Note: the PDK is modified. The flow below ran on IHP SG13G2 with a modified .lib file, in which the cells' delays, pin capacitances and power were randomly rescaled. The results are therefore not those of the original IHP SG13G2. The other PDK files (.lef, .gds, wire RC) are unchanged.

**src/rtl/accum_pkg.sv**
```systemverilog
// Shared definitions for the accumulator datapath: fetch FSM encoding and default widths.
package accum_pkg;

    typedef enum logic [1:0] {
        ST_IDLE  = 2'd0,
        ST_FETCH = 2'd1,
        ST_LOAD  = 2'd2,
        ST_EXEC  = 2'd3
    } state_t;

    localparam int DEF_PC_W    = 10;
    localparam int DEF_INSTR_W = 16;
    localparam int DEF_OFF_W   = 8;

endpackage

```
**src/rtl/pc_fetch_sequencer_pc_next_calc.sv**
```systemverilog
// Next-PC arithmetic: sequential +1 or sign-extended branch offset, both modulo 2**PC_W.
module pc_next_calc #(
    parameter int PC_W  = 10,
    parameter int OFF_W = 8
) (
    input  logic [PC_W-1:0]  pc,
    input  logic             branch_taken,
    input  logic [OFF_W-1:0] branch_offset,
    output logic [PC_W-1:0]  pc_next
);

    logic [PC_W-1:0] offExt;

    // A size cast of a signed operand sign-extends, so negative offsets wrap naturally.
    assign offExt  = PC_W'($signed(branch_offset));
    assign pc_next = branch_taken ? (pc + offExt) : (pc + PC_W'(1));

endmodule

```
**src/rtl/pc_fetch_sequencer.sv**
```systemverilog
// Fetch stage: owns the PC, sequences FETCH -> LOAD -> EXEC and holds the instruction register.
module pc_fetch_sequencer
    import accum_pkg::*;
#(
    parameter int                PC_W     = DEF_PC_W,
    parameter int                INSTR_W  = DEF_INSTR_W,
    parameter int                OFF_W    = DEF_OFF_W,
    parameter logic [PC_W-1:0]   RESET_PC = '0
) (
    input  logic               clk,
    input  logic               rst_n,
    input  logic               start,
    input  logic               halt,
    input  logic [INSTR_W-1:0] instr_in,
    input  logic               exec_done,
    input  logic               branch_taken,
    input  logic [OFF_W-1:0]   branch_offset,
    output logic [PC_W-1:0]    pc,
    output logic               fetch_en,
    output logic [INSTR_W-1:0] ir,
    output logic               ir_valid,
    output logic               busy,
    output state_t             dbgState
);

    // Handshakes: fetch_en is a one-cycle read strobe and instr_in is taken exactly one
    // cycle later with no back-pressure; ir_valid acts as "valid" towards execute and
    // exec_done is the one-cycle "ready/accept" that retires the instruction held in ir.

    state_t          state;
    logic            haltPending;
    logic [PC_W-1:0] pcNext;

    pc_next_calc #(
        .PC_W  (PC_W),
        .OFF_W (OFF_W)
    ) uPcNext (
        .pc            (pc),
        .branch_taken  (branch_taken),
        .branch_offset (branch_offset),
        .pc_next       (pcNext)
    );

    always_ff @(posedge clk or negedge rst_n) begin
        if (!rst_n) begin
            state       <= ST_IDLE;
            pc          <= RESET_PC;
            ir          <= '0;
            ir_valid    <= 1'b0;
            fetch_en    <= 1'b0;
            busy        <= 1'b0;
            haltPending <= 1'b0;
        end else begin
            case (state)
                ST_IDLE: begin
                    if (start) begin
                        state    <= ST_FETCH;
                        fetch_en <= 1'b1;
                        busy     <= 1'b1;
                    end
                end
                ST_FETCH: begin
                    state    <= ST_LOAD;
                    fetch_en <= 1'b0;
                    if (halt) haltPending <= 1'b1;
                end
                ST_LOAD: begin
                    state    <= ST_EXEC;
                    ir       <= instr_in;
                    ir_valid <= 1'b1;
                    if (halt) haltPending <= 1'b1;
                end
                ST_EXEC: begin
                    if (exec_done) begin
                        pc       <= pcNext;
                        ir_valid <= 1'b0;
                        // A halt arriving with exec_done still lets this instruction retire.
                        if (haltPending || halt) begin
                            state       <= ST_IDLE;
                            busy        <= 1'b0;
                            haltPending <= 1'b0;
                        end else begin
                            state    <= ST_FETCH;
                            fetch_en <= 1'b1;
                        end
                    end else if (halt) begin
                        haltPending <= 1'b1;
                    end
                end
                default: state <= ST_IDLE;
            endcase
        end
    end

    assign dbgState = state;

endmodule

```
**config.mk**
```make
export PLATFORM = ihp-sg13g2
export DESIGN_NAME = pc_fetch_sequencer
export DESIGN_NICKNAME = d
export VERILOG_FILES = /design/src/rtl/accum_pkg.sv /design/src/rtl/pc_fetch_sequencer_pc_next_calc.sv /design/src/rtl/pc_fetch_sequencer.sv
export SDC_FILE = /design/constraint.sdc
export NUM_CORES = 1
export LEC_CHECK = 0
export BUFFER_PORTS_ARGS = -buffer_cell sg13g2_buf_1
export CORE_ASPECT_RATIO = 0.8
export CORE_UTILIZATION = 55
export CTS_CLUSTER_DIAMETER = 30
export DETAILED_ROUTE_END_ITERATION = 8
export LIB_FILES = /design/modified/sg13g2_stdcell_typ_1p20V_25C.lib
export PLACE_DENSITY = 0.87
export SYNTH_ARGS = -nofsm -noshare
export SYNTH_HDL_FRONTEND = slang
export SYNTH_SLANG_ARGS = --single-unit
```
**constraint.sdc**
```tcl
create_clock -name clk -period 3.7 [get_ports clk]
set_clock_uncertainty 0.15 [all_clocks]
set_input_delay 0.555 -clock clk [delete_from_list [all_inputs] [get_ports clk]]
set_output_delay 0.555 -clock clk [all_outputs]
set_load 0.01 [all_outputs]
```
**ihp-sg13g2_excerpts/config.mk**
```make
# Some lines of ihp-sg13g2/config.mk
# A value set with ?= is a default, which the design's own settings replace.
export DONT_USE_CELLS += \
sg13g2_lgcp_1 \
sg13g2_sighold \
sg13g2_slgcp_1 \
sg13g2_dfrbp_2
export IO_PLACER_V ?= Metal2
export IO_PLACER_H ?= Metal3
export MIN_ROUTING_LAYER    ?= Metal2
export MAX_ROUTING_LAYER    ?= Metal5
```
**ihp-sg13g2_excerpts/tech.lef**
```lef
# Some lines of ihp-sg13g2/lef/sg13g2_tech.lef
LAYER Metal1
  TYPE ROUTING ;
  DIRECTION HORIZONTAL ;
  PITCH 0.42 ;
  WIDTH 0.16 ;
END Metal1
LAYER Metal2
  TYPE ROUTING ;
  DIRECTION VERTICAL ;
  PITCH 0.48 ;
  WIDTH 0.20 ;
END Metal2
LAYER Metal3
  TYPE ROUTING ;
  DIRECTION HORIZONTAL ;
  PITCH 0.42 ;
  WIDTH 0.20 ;
END Metal3
LAYER Metal4
  TYPE ROUTING ;
  DIRECTION VERTICAL ;
  PITCH 0.48 ;
  WIDTH 0.20 ;
END Metal4
LAYER Metal5
  TYPE ROUTING ;
  DIRECTION HORIZONTAL ;
  PITCH 0.42 ;
  WIDTH 0.20 ;
END Metal5
# Some lines of ihp-sg13g2/lef/sg13g2_stdcell.lef
SITE CoreSite
  CLASS CORE ;
  SIZE 0.48 BY 3.78 ;
END CoreSite
```
**ihp-sg13g2_excerpts/setRC.tcl**
```tcl
# Some lines of ihp-sg13g2/setRC.tcl
# Resistance in kohm and capacitance in pF, per um of wire. Final timing uses extracted values instead.
set_layer_rc -layer Metal2 -resistance 2.53519E-03 -capacitance 1.69121E-04
set_layer_rc -layer Metal3 -resistance 1.54329E-03 -capacitance 1.82832E-04
set_layer_rc -layer Metal4 -resistance 6.31424E-04 -capacitance 1.66454E-04
set_layer_rc -layer Metal5 -resistance 6.84051E-04 -capacitance 8.57431E-05
set_wire_rc -signal -resistance 2.07259E-03 -capacitance 1.73072E-04
set_wire_rc -clock -resistance 2.48603E-03 -capacitance 1.44812E-04
```
**ihp-sg13g2_excerpts/modified/cells.lib**
```liberty
/* Modified .lib (not the original IHP SG13G2 values) */
/* Excerpt of the modified library that the flow read. It holds, for a selection of cell families,
   the type with the most total area after synthesis. Some cells of the worst setup path after
   layout are included. Delay tables are given for some arcs of that path, cut to the rows and
   columns near its slews and loads. Where several tables fit an arc's edges, the slowest sets its
   delay; tables that set no delay on this path are left out. The other tables are samples, cut to
   their first index points. Everything else is left out. */
/* /design/modified/sg13g2_stdcell_typ_1p20V_25C.lib (modified) */
library (sg13g2_stdcell_typ_1p20V_25C) {
  delay_model : table_lookup;
  capacitive_load_unit (1,pf);
  leakage_power_unit : "1pW";
  time_unit : "1ns";
  voltage_unit : "1V";
  nom_voltage : 1.2;
  power_lut_template (POWER_7x7ds1) {
    variable_1 : input_transition_time;
    variable_2 : total_output_net_capacitance;
  }
  lu_table_template (TIMING_DELAY_7x7ds1) {
    variable_1 : input_net_transition;
    variable_2 : total_output_net_capacitance;
  }
  power_lut_template (passive_POWER_7x1ds1) {
    variable_1 : input_transition_time;
  }
  cell (sg13g2_a21oi_1) {
    area : 9.072;
    cell_leakage_power : 40.0669;
    pin (Y) {
      direction : "output";
      function : "!((A1*A2)+B1)";
    }
    pin (A1) {
      direction : "input";
      capacitance : 0.00334545;
      rise_capacitance : 0.00331437;
      fall_capacitance : 0.00337653;
    }
    pin (A2) {
      direction : "input";
      capacitance : 0.00338493;
      rise_capacitance : 0.00343636;
      fall_capacitance : 0.00333351;
    }
    pin (B1) {
      direction : "input";
      capacitance : 0.0031949;
      rise_capacitance : 0.00327317;
      fall_capacitance : 0.00311665;
    }
  }
  cell (sg13g2_a221oi_1) {
    area : 14.5152;
    pin (Y) {
      direction : "output";
      function : "!((A1*A2)+(B1*B2)+C1)";
      timing () {
        related_pin : "B1";
        timing_sense : negative_unate;
        timing_type : combinational;
        when : "(A1 * !A2 * B2 * !C1)";
        cell_rise (TIMING_DELAY_7x7ds1) {
          index_1 ("0.0186, 0.0966, 0.174");
          index_2 ("0.0234, 0.039");
          values ( \
            "0.396951, 0.581275", \
            "0.436773, 0.621897", \
            "0.471569, 0.657157" \
          );
        }
      }
    }
    pin (A1) {
      direction : "input";
      capacitance : 0.00329287;
      rise_capacitance : 0.00326479;
      fall_capacitance : 0.00332095;
    }
    pin (A2) {
      direction : "input";
      capacitance : 0.00333274;
      rise_capacitance : 0.00338634;
      fall_capacitance : 0.00327915;
    }
    pin (B1) {
      direction : "input";
      capacitance : 0.00324623;
      rise_capacitance : 0.00323699;
      fall_capacitance : 0.00325546;
    }
    pin (B2) {
      direction : "input";
      capacitance : 0.00335285;
      rise_capacitance : 0.00342463;
      fall_capacitance : 0.00328109;
    }
    pin (C1) {
      direction : "input";
      capacitance : 0.00317005;
      rise_capacitance : 0.00325604;
      fall_capacitance : 0.00308406;
    }
  }
  cell (sg13g2_and2_1) {
    area : 9.072;
    cell_leakage_power : 56.4201;
    pin (X) {
      direction : "output";
      function : "(A*B)";
      timing () {
        related_pin : "A";
        timing_sense : positive_unate;
        timing_type : combinational;
        cell_rise (TIMING_DELAY_7x7ds1) {
          index_1 ("0.174, 0.3294");
          index_2 ("0.001, 0.0234");
          values ( \
            "0.19377, 0.308116", \
            "0.242135, 0.361207" \
          );
        }
      }
    }
    pin (A) {
      direction : "input";
      capacitance : 0.00254256;
      rise_capacitance : 0.00254437;
      fall_capacitance : 0.00254074;
    }
    pin (B) {
      direction : "input";
      capacitance : 0.00253612;
      rise_capacitance : 0.0025895;
      fall_capacitance : 0.00248274;
    }
  }
  cell (sg13g2_buf_1) {
    area : 7.2576;
    cell_leakage_power : 78.3251;
    pin (X) {
      direction : "output";
      function : "A";
      timing () {
        related_pin : "A";
        timing_sense : positive_unate;
        timing_type : combinational;
        cell_rise (TIMING_DELAY_7x7ds1) {
          index_1 ("0.0186, 0.0966");
          index_2 ("0.001, 0.0234, 0.039");
          values ( \
            "0.0646112, 0.14991, 0.206558", \
            "0.107867, 0.193996, 0.250738" \
          );
        }
      }
    }
    pin (A) {
      direction : "input";
      capacitance : 0.00215022;
      rise_capacitance : 0.00217809;
      fall_capacitance : 0.00212235;
    }
  }
  cell (sg13g2_dfrbpq_1) {
    area : 48.9888;
    cell_leakage_power : 173.575;
    pin (Q) {
      direction : "output";
      function : "IQ";
      timing () {
        related_pin : "CLK";
        timing_sense : non_unate;
        timing_type : rising_edge;
        cell_rise (TIMING_DELAY_7x7ds1) {
          index_1 ("0.0186, 0.0966, 0.174");
          index_2 ("0.001, 0.0234");
          values ( \
            "0.256352, 0.363352", \
            "0.317968, 0.425911", \
            "0.360065, 0.46781" \
          );
        }
      }
    }
    pin (CLK) {
      direction : "input";
      capacitance : 0.00310204;
      rise_capacitance : 0.00332567;
      fall_capacitance : 0.00284114;
      internal_power () {
        rise_power (passive_POWER_7x1ds1) {
          index_1 ("0.0186, 0.0966, 0.174");
          values ( \
            "0.00961072, 0.00927463, 0.0092976" \
          );
        }
      }
    }
    pin (D) {
      direction : "input";
      capacitance : 0.00158997;
      rise_capacitance : 0.00157867;
      fall_capacitance : 0.00160129;
    }
    pin (RESET_B) {
      direction : "input";
      capacitance : 0.00569706;
      rise_capacitance : 0.00570818;
      fall_capacitance : 0.00568779;
    }
    ff (IQ,IQN) {
      clear : "RESET_B'";
      clocked_on : "CLK";
      next_state : "D";
    }
  }
  cell (sg13g2_inv_1) {
    area : 5.4432;
    cell_leakage_power : 39.062;
    pin (Y) {
      direction : "output";
      function : "!(A)";
      timing () {
        related_pin : "A";
        timing_sense : negative_unate;
        timing_type : combinational;
        cell_rise (TIMING_DELAY_7x7ds1) {
          index_1 ("0.0186, 0.0966");
          index_2 ("0.001, 0.0234, 0.039");
          values ( \
            "0.0339318, 0.14008, 0.211426", \
            "0.0657251, 0.210175, 0.284364" \
          );
        }
      }
    }
    pin (A) {
      direction : "input";
      capacitance : 0.00252336;
      rise_capacitance : 0.0025689;
      fall_capacitance : 0.00247782;
    }
  }
  cell (sg13g2_mux2_1) {
    area : 18.144;
    cell_leakage_power : 105.926;
    pin (X) {
      direction : "output";
      function : "(!S*A0)+(S*A1)";
      timing () {
        related_pin : "A0";
        timing_sense : positive_unate;
        timing_type : combinational;
        cell_rise (TIMING_DELAY_7x7ds1) {
          index_1 ("0.0186, 0.0966");
          index_2 ("0.001, 0.0234");
          values ( \
            "0.0863164, 0.163473", \
            "0.125117, 0.202637" \
          );
        }
      }
      internal_power () {
        related_pin : "S";
        rise_power (POWER_7x7ds1) {
          index_1 ("0.0186, 0.0966");
          index_2 ("0.001, 0.0234");
          values ( \
            "0.00680758, 0.00709303", \
            "0.00673907, 0.00701005" \
          );
        }
      }
    }
    pin (A0) {
      direction : "input";
      capacitance : 0.00322544;
      rise_capacitance : 0.00327469;
      fall_capacitance : 0.00317617;
    }
    pin (A1) {
      direction : "input";
      capacitance : 0.00334615;
      rise_capacitance : 0.0033952;
      fall_capacitance : 0.00329709;
    }
    pin (S) {
      direction : "input";
      capacitance : 0.00585836;
      rise_capacitance : 0.00591204;
      fall_capacitance : 0.00580467;
    }
  }
  cell (sg13g2_nand2_1) {
    area : 7.2576;
    cell_leakage_power : 33.3107;
    pin (Y) {
      direction : "output";
      function : "!(A*B)";
      timing () {
        related_pin : "A";
        timing_sense : negative_unate;
        timing_type : combinational;
        cell_rise (TIMING_DELAY_7x7ds1) {
          index_1 ("0.0186, 0.0966");
          index_2 ("0.001, 0.0234");
          values ( \
            "0.0245354, 0.0938091", \
            "0.047202, 0.139874" \
          );
        }
      }
    }
    pin (A) {
      direction : "input";
      capacitance : 0.00256848;
      rise_capacitance : 0.0026056;
      fall_capacitance : 0.00253136;
    }
    pin (B) {
      direction : "input";
      capacitance : 0.00265053;
      rise_capacitance : 0.00275547;
      fall_capacitance : 0.00254558;
    }
  }
  cell (sg13g2_nor2_1) {
    area : 7.2576;
    cell_leakage_power : 33.9986;
    pin (Y) {
      direction : "output";
      function : "!(A+B)";
    }
    pin (A) {
      direction : "input";
      capacitance : 0.00234132;
      rise_capacitance : 0.00231938;
      fall_capacitance : 0.00236327;
    }
    pin (B) {
      direction : "input";
      capacitance : 0.00224768;
      rise_capacitance : 0.00230443;
      fall_capacitance : 0.00219091;
    }
  }
  cell (sg13g2_nor2b_2) {
    area : 12.7008;
    pin (Y) {
      direction : "output";
      function : "!(A+!B_N)";
      timing () {
        related_pin : "B_N";
        timing_sense : positive_unate;
        timing_type : combinational;
        cell_rise (TIMING_DELAY_7x7ds1) {
          index_1 ("0.0966, 0.174, 0.3294");
          index_2 ("0.001, 0.0468, 0.078");
          values ( \
            "0.102594, 0.221872, 0.301145", \
            "0.12481, 0.244786, 0.324028", \
            "0.157428, 0.278811, 0.358087" \
          );
        }
      }
    }
    pin (A) {
      direction : "input";
      capacitance : 0.00436717;
      rise_capacitance : 0.00448754;
      fall_capacitance : 0.0042468;
    }
    pin (B_N) {
      direction : "input";
      capacitance : 0.00206396;
      rise_capacitance : 0.00209827;
      fall_capacitance : 0.00202966;
    }
  }
  cell (sg13g2_o21ai_1) {
    area : 9.072;
    cell_leakage_power : 63.32;
    pin (Y) {
      direction : "output";
      function : "!((A1+A2)*B1)";
      timing () {
        related_pin : "A1";
        timing_sense : negative_unate;
        timing_type : combinational;
        cell_fall (TIMING_DELAY_7x7ds1) {
          index_1 ("0.0186, 0.0966");
          index_2 ("0.001, 0.0234");
          values ( \
            "0.0435621, 0.132901", \
            "0.0688195, 0.165962" \
          );
        }
      }
      internal_power () {
        related_pin : "B1";
        rise_power (POWER_7x7ds1) {
          index_1 ("0.0186, 0.0966");
          index_2 ("0.001, 0.0234, 0.039");
          values ( \
            "0.00182971, 0.00238457, 0.00237633", \
            "0.00166401, 0.00212956, 0.00217166" \
          );
        }
      }
    }
    pin (A1) {
      direction : "input";
      capacitance : 0.00323669;
      rise_capacitance : 0.00332561;
      fall_capacitance : 0.00314776;
    }
    pin (A2) {
      direction : "input";
      capacitance : 0.00320698;
      rise_capacitance : 0.00338644;
      fall_capacitance : 0.00302751;
    }
    pin (B1) {
      direction : "input";
      capacitance : 0.00308124;
      rise_capacitance : 0.00316764;
      fall_capacitance : 0.00299485;
    }
  }
  cell (sg13g2_or2_1) {
    area : 9.072;
    cell_leakage_power : 79.2775;
    pin (X) {
      direction : "output";
      function : "(A+B)";
      timing () {
        related_pin : "A";
        timing_sense : positive_unate;
        timing_type : combinational;
        cell_rise (TIMING_DELAY_7x7ds1) {
          index_1 ("0.0186, 0.0966, 0.174");
          index_2 ("0.001, 0.0234");
          values ( \
            "0.0806044, 0.174948", \
            "0.133748, 0.22884", \
            "0.168021, 0.264356" \
          );
        }
      }
    }
    pin (A) {
      direction : "input";
      capacitance : 0.00212313;
      rise_capacitance : 0.002115;
      fall_capacitance : 0.00213124;
    }
    pin (B) {
      direction : "input";
      capacitance : 0.00197552;
      rise_capacitance : 0.00202011;
      fall_capacitance : 0.00193093;
    }
  }
  cell (sg13g2_xor2_1) {
    area : 14.5152;
    cell_leakage_power : 77.6231;
    pin (X) {
      direction : "output";
      function : "(A^B)";
      timing () {
        related_pin : "B";
        timing_sense : positive_unate;
        timing_type : combinational;
        when : "!A";
        cell_fall (TIMING_DELAY_7x7ds1) {
          index_1 ("0.0186, 0.0966, 0.174");
          index_2 ("0.001, 0.0234");
          values ( \
            "0.132782, 0.232677", \
            "0.183972, 0.286236", \
            "0.21883, 0.323667" \
          );
        }
      }
    }
    pin (A) {
      direction : "input";
      capacitance : 0.00482603;
      rise_capacitance : 0.00488347;
      fall_capacitance : 0.00476858;
    }
    pin (B) {
      direction : "input";
      capacitance : 0.00431391;
      rise_capacitance : 0.00438209;
      fall_capacitance : 0.00424574;
    }
  }
}
```
The following results are with the modified .lib, not the original.
* Use of the excerpt's cells after synthesis
** Instances and area
- dfrbpq_1 :: count 32, area of all instances 1567.6 um^2
- mux2_1 :: count 17, area of all instances 308.4 um^2
- o21ai_1 :: count 16, area of all instances 145.2 um^2
- nor2_1 :: count 16, area of all instances 116.1 um^2
- nand2_1 :: count 14, area of all instances 101.6 um^2
- xor2_1 :: count 7, area of all instances 101.6 um^2
- a21oi_1 :: count 8, area of all instances 72.6 um^2
- a221oi_1 :: count 3, area of all instances 43.5 um^2
- inv_1 :: count 7, area of all instances 38.1 um^2
- and2_1 :: count 4, area of all instances 36.3 um^2
- buf_1 :: count 4, area of all instances 29.0 um^2
- nor2b_2 :: count 1, area of all instances 12.7 um^2
- or2_1 :: count 1, area of all instances 9.1 um^2
- other types (14) :: count 38, area of all instances 415.5 um^2
- total :: count 168, area of all instances 2997.4 um^2

* Worst setup path after layout, arc by arc
Extracted parasitics: loads include the wires, and delays are computed at the effective capacitance, not at the whole load.
** Start of the path
- Kind :: input to register
- Arrival at the input port :: 0.5550 ns
** Arcs
- buf_1 :: pins A to X, edges rise to rise, wire delay to the input 0.0000 ns, input slew 0.0001 ns, fanout 5, load capacitance 0.0164 pF, cell delay 0.1127 ns, output arrival 0.6678 ns
- buf_1 :: pins A to X, edges rise to rise, wire delay to the input 0.0000 ns, input slew 0.0962 ns, fanout 7, load capacitance 0.0252 pF, cell delay 0.2002 ns, output arrival 0.8680 ns
- nor2b_2 :: pins B_N to Y, edges rise to rise, wire delay to the input 0.0001 ns, input slew 0.1418 ns, fanout 3, load capacitance 0.0099 pF, cell delay 0.1387 ns, output arrival 1.0069 ns
- o21ai_1 :: pins A1 to Y, edges rise to fall, wire delay to the input 0.0001 ns, input slew 0.0589 ns, fanout 1, load capacitance 0.0055 pF, cell delay 0.0755 ns, output arrival 1.0825 ns
- a221oi_1 :: pins B1 to Y, edges fall to rise, wire delay to the input 0.0001 ns, input slew 0.0509 ns, fanout 5, load capacitance 0.0276 pF, cell delay 0.4627 ns, output arrival 1.5453 ns
- a21oi_2 :: pins A2 to Y, edges rise to fall, wire delay to the input 0.0004 ns, input slew 0.5307 ns, fanout 4, load capacitance 0.0134 pF, cell delay 0.2439 ns, output arrival 1.7896 ns
- o21ai_1 :: pins A2 to Y, edges fall to rise, wire delay to the input 0.0001 ns, input slew 0.1547 ns, fanout 6, load capacitance 0.0238 pF, cell delay 0.2636 ns, output arrival 2.0533 ns
- and2_1 :: pins A to X, edges rise to rise, wire delay to the input 0.0001 ns, input slew 0.2486 ns, fanout 1, load capacitance 0.0048 pF, cell delay 0.2370 ns, output arrival 2.2904 ns
- o21ai_1 :: pins A1 to Y, edges rise to fall, wire delay to the input 0.0000 ns, input slew 0.0655 ns, fanout 1, load capacitance 0.0047 pF, cell delay 0.0743 ns, output arrival 2.3647 ns
- xor2_1 :: pins B to X, edges fall to fall, wire delay to the input 0.0000 ns, input slew 0.0476 ns, fanout 1, load capacitance 0.0042 pF, cell delay 0.1663 ns, output arrival 2.5310 ns
** End of the path
- Arrival :: 2.5311 ns
- Data required time :: 3.6285 ns
- Path slack :: 1.0974 ns

The following results are with the modified .lib, not the original.
==> results.py <==
metrics = {
    "status": {
        "status": "completed",
    },
    "die": {
        "nWellTaps": 0,
        "die-area_mm2": 0.01187,
        "num_io_pins": 61,
        "die_h_um": 101.0,
        "initial_utilization_pct": 56.83,
        "core-area_mm2": 0.005274,
        "rows": 17,
        "die_width_um": 117.5,
    },
    "clock_tree": {
        "clk_pin_slew_worst_paths_ns": 0.05,
        "clockRootBuffer": "buf_4",
        "cts_tree": "done",
        "cts_sinks": 32,
        "cts_hold_buf": 0,
        "cts_made_buffers": 9,
        "clkLatencyLatePin_ns": 0.29,
        "cts_buffer_depth": 2,
        "cts_setup_buffers": 0,
        "ctsResizeCount": 0,
        "cts_max_level": 3,
    },
    "synth": {
        "synth_area_leaders": "dfrbpq_1 52%, mux2_1 10%, o21ai_1 4.8%, nor2_1 3.9%, nand2_1 3.4%",
        "ys_types": 27,
        "synth_most_common_cell": "dfrbpq_1",
        "synth_nets": 198,
        "yosysWarnings": 1,
        "ys_seq_area_share_pct": 52.30,
        "synth_area_per_cell_um2": 17.84,
        "synth-main-ff-cell": "dfrbpq_1",
        "syn_inst": 168,
        "yosysTopAreaCellShare_pct": 52.30,
        "yosys_register_bits": 32,
        "yosysTopAreaCell": "dfrbpq_1",
        "synthTopCellsByCount": "32 x dfrbpq_1, 17 x mux2_1, 16 x nor2_1, 16 x o21ai_1, 14 x nand2_1",
        "synth_area_mm2": 0.002997,
    },
    "setup_path": {
        "crit_path_end_kind": "register",
        "critPathMostFrequentCell": "o21ai_1",
        "worstPathArrival_ns": 2.53,
        "path_cells": "buf_1 -> buf_1 -> nor2b_2 -> o21ai_1 -> a221oi_1 -> a21oi_2 -> o21ai_1 -> and2_1 -> o21ai_1 -> xor2_1",
        "startpoint_type": "input port",
        "crit_buf_inv": 2,
        "slowest_stage": "a221oi_1",
        "crit_fanout": 7,
        "path_delay_family": "compound AO/OA/AOI/OAI gates",
        "crit_required_ns": 3.63,
        "max_stage_delay_ns": 0.46,
        "crit_type": "input port to register",
    },
    "worst_hold_path": {
        "hold_class": "register to register",
    },
    "route": {
        "dr.pass1.iters": 4,
        "wl_per_cell_um": 23.34,
        "antenna_left": 0,
        "drtIter0Drc": 81,
        "drt-total-wl_um": 5625,
        "vias": 1382,
        "drc_errors": 0,
        "viasPerCell": 5.734,
    },
    "grt": {
        "grt_use_total_pct": 7.003,
        "grt_pass1_wl_um": 9266,
        "grt.overflow.total": 0,
        "grt_max_degree": 9,
        "antenna_found_initial": 0,
        "first_global_vias": 1475,
    },
    "timing": {
        "worstMarginPinSlew_ns": 0.5307,
        "hold_slack_ns": 0.3082,
        "drv_slew": 0,
        "rsz0062_at_grt": "false",
        "setup_viol": 0,
        "finalWorstSetupSlack_ns": 1.097,
        "max_freq_mhz": 384.2,
        "fin_crit_sh_pct": 70.34,
        "hold_viol": 0,
        "setup_tns_ns": 0,
        "max_slew_margin_pct": 78.83,
        "period_needed_ns": 2.603,
        "drv_fanout": 0,
    },
    "layout": {
        "fillers": 265,
        "register_area_mm2": 0.001568,
        "area_growth_syn_to_layout_pct": 19.31,
        "drive_gt1_share_pct": 4.979,
        "fin_nets": 273,
        "antenna_cells": 0,
        "multi_input_area_mm2": 0.001339,
    },
    "placed_design": {
        "dp_slack_ns": 0.7990,
        "port_buffers": 60,
        "hpwlAfterDp_um": 4496,
        "gp_congestion": 0.4734,
    },
    "power": {
        "p_leak_uw": 0.05406,
        "power_density_mw_per_mm2": 356.1,
        "peakVddDrop_mv": 2.195,
    },
    "job": {
        "maxCapViolations": 0,
    },
}
metal layers:
metal   up-vias  track usage [%]  routed length, um
Metal5        -                0                  0
Metal4        0           0.3148                 94
Metal3       17            10.22               2233
Metal2      611            18.54               3297
Metal1      754                -                  -
final cells by class:
class,count,share of cell area (%)
sequential,32,43.84
timing repair buffer,69,14.00
multi-input combinational,124,37.44
clock buffer,9,3.653
inverter,7,1.065
through the flow:
step	cell area [um2]	total power [uW]	instances	util [%]
floorplan	2997	966.9	168	-
CTS	3576	1287	241	67.80
finish	3576	1273	241	67.80
global placement	3446	1112	232	65.33
global route	3576	1365	241	67.80
detailed placement	3446	1128	232	65.33
tightest hold or removal path, stage by stage (launching register included):
cell and delay [ns]:
dfrbpq_1 0.31, nor2_1 0.06, nor2_1 0.03
cells by family (layout without fill, tap and decap cells):
kind of cell | Yosys count | after routing | share of synthesized area, %
buffers and inverters | 12 | 85 | 3.027
flip-flops | 32 | 32 | 52.30
AO/OA/AOI/OAI | 32 | 32 | 10.83
multiplexers | 17 | 17 | 10.29
XOR/XNOR | 11 | 11 | 5.327
AND/OR/NAND/NOR | 64 | 64 | 18.22
power by group:
part	switching, uW	internal [uW]
sequential	90.6	614
clock	79.8	76.1
combinational	217	196
total	388	886
final timing paths:
check                             start  endpoint  slack, ns  cells past startpoint
hold reg to reg                    busy      busy       0.31                      2
max in group asynchronous         rst_n  ir_valid       2.05                      3
setup reg to reg                  pc[0]     pc[9]       1.24                      8
setup / recovery           branch_taken     pc[9]       1.10                     10
hold / removal                     busy      busy       0.31                      2
min in group asynchronous         rst_n     ir[1]       0.59                      1
flip-flops by register name, indices dropped and copies added, names as in the netlist:
signal / count
fetch_en: 1
dbgState: 2
busy: 1
ir: 16
pc: 10
ir_valid: 1
haltPending: 1
cells in the final DEF (no fill, tap or decap), drive strengths merged:
cell type / instances
dfrbpq: 32
nand3: 7
xnor2: 4
o21ai: 16
nand4: 2
nand2: 14
nor3: 6
nor2b: 6
nor2: 16
inv: 7
a22oi: 1
mux2: 17
and2: 5
a21o: 3
and4: 1
or2: 1
nor4: 1
nand2b: 4
and3: 1
a221oi: 3
buf: 78
xor2: 7
a21oi: 9
Power figures use the tool's default switching activity.
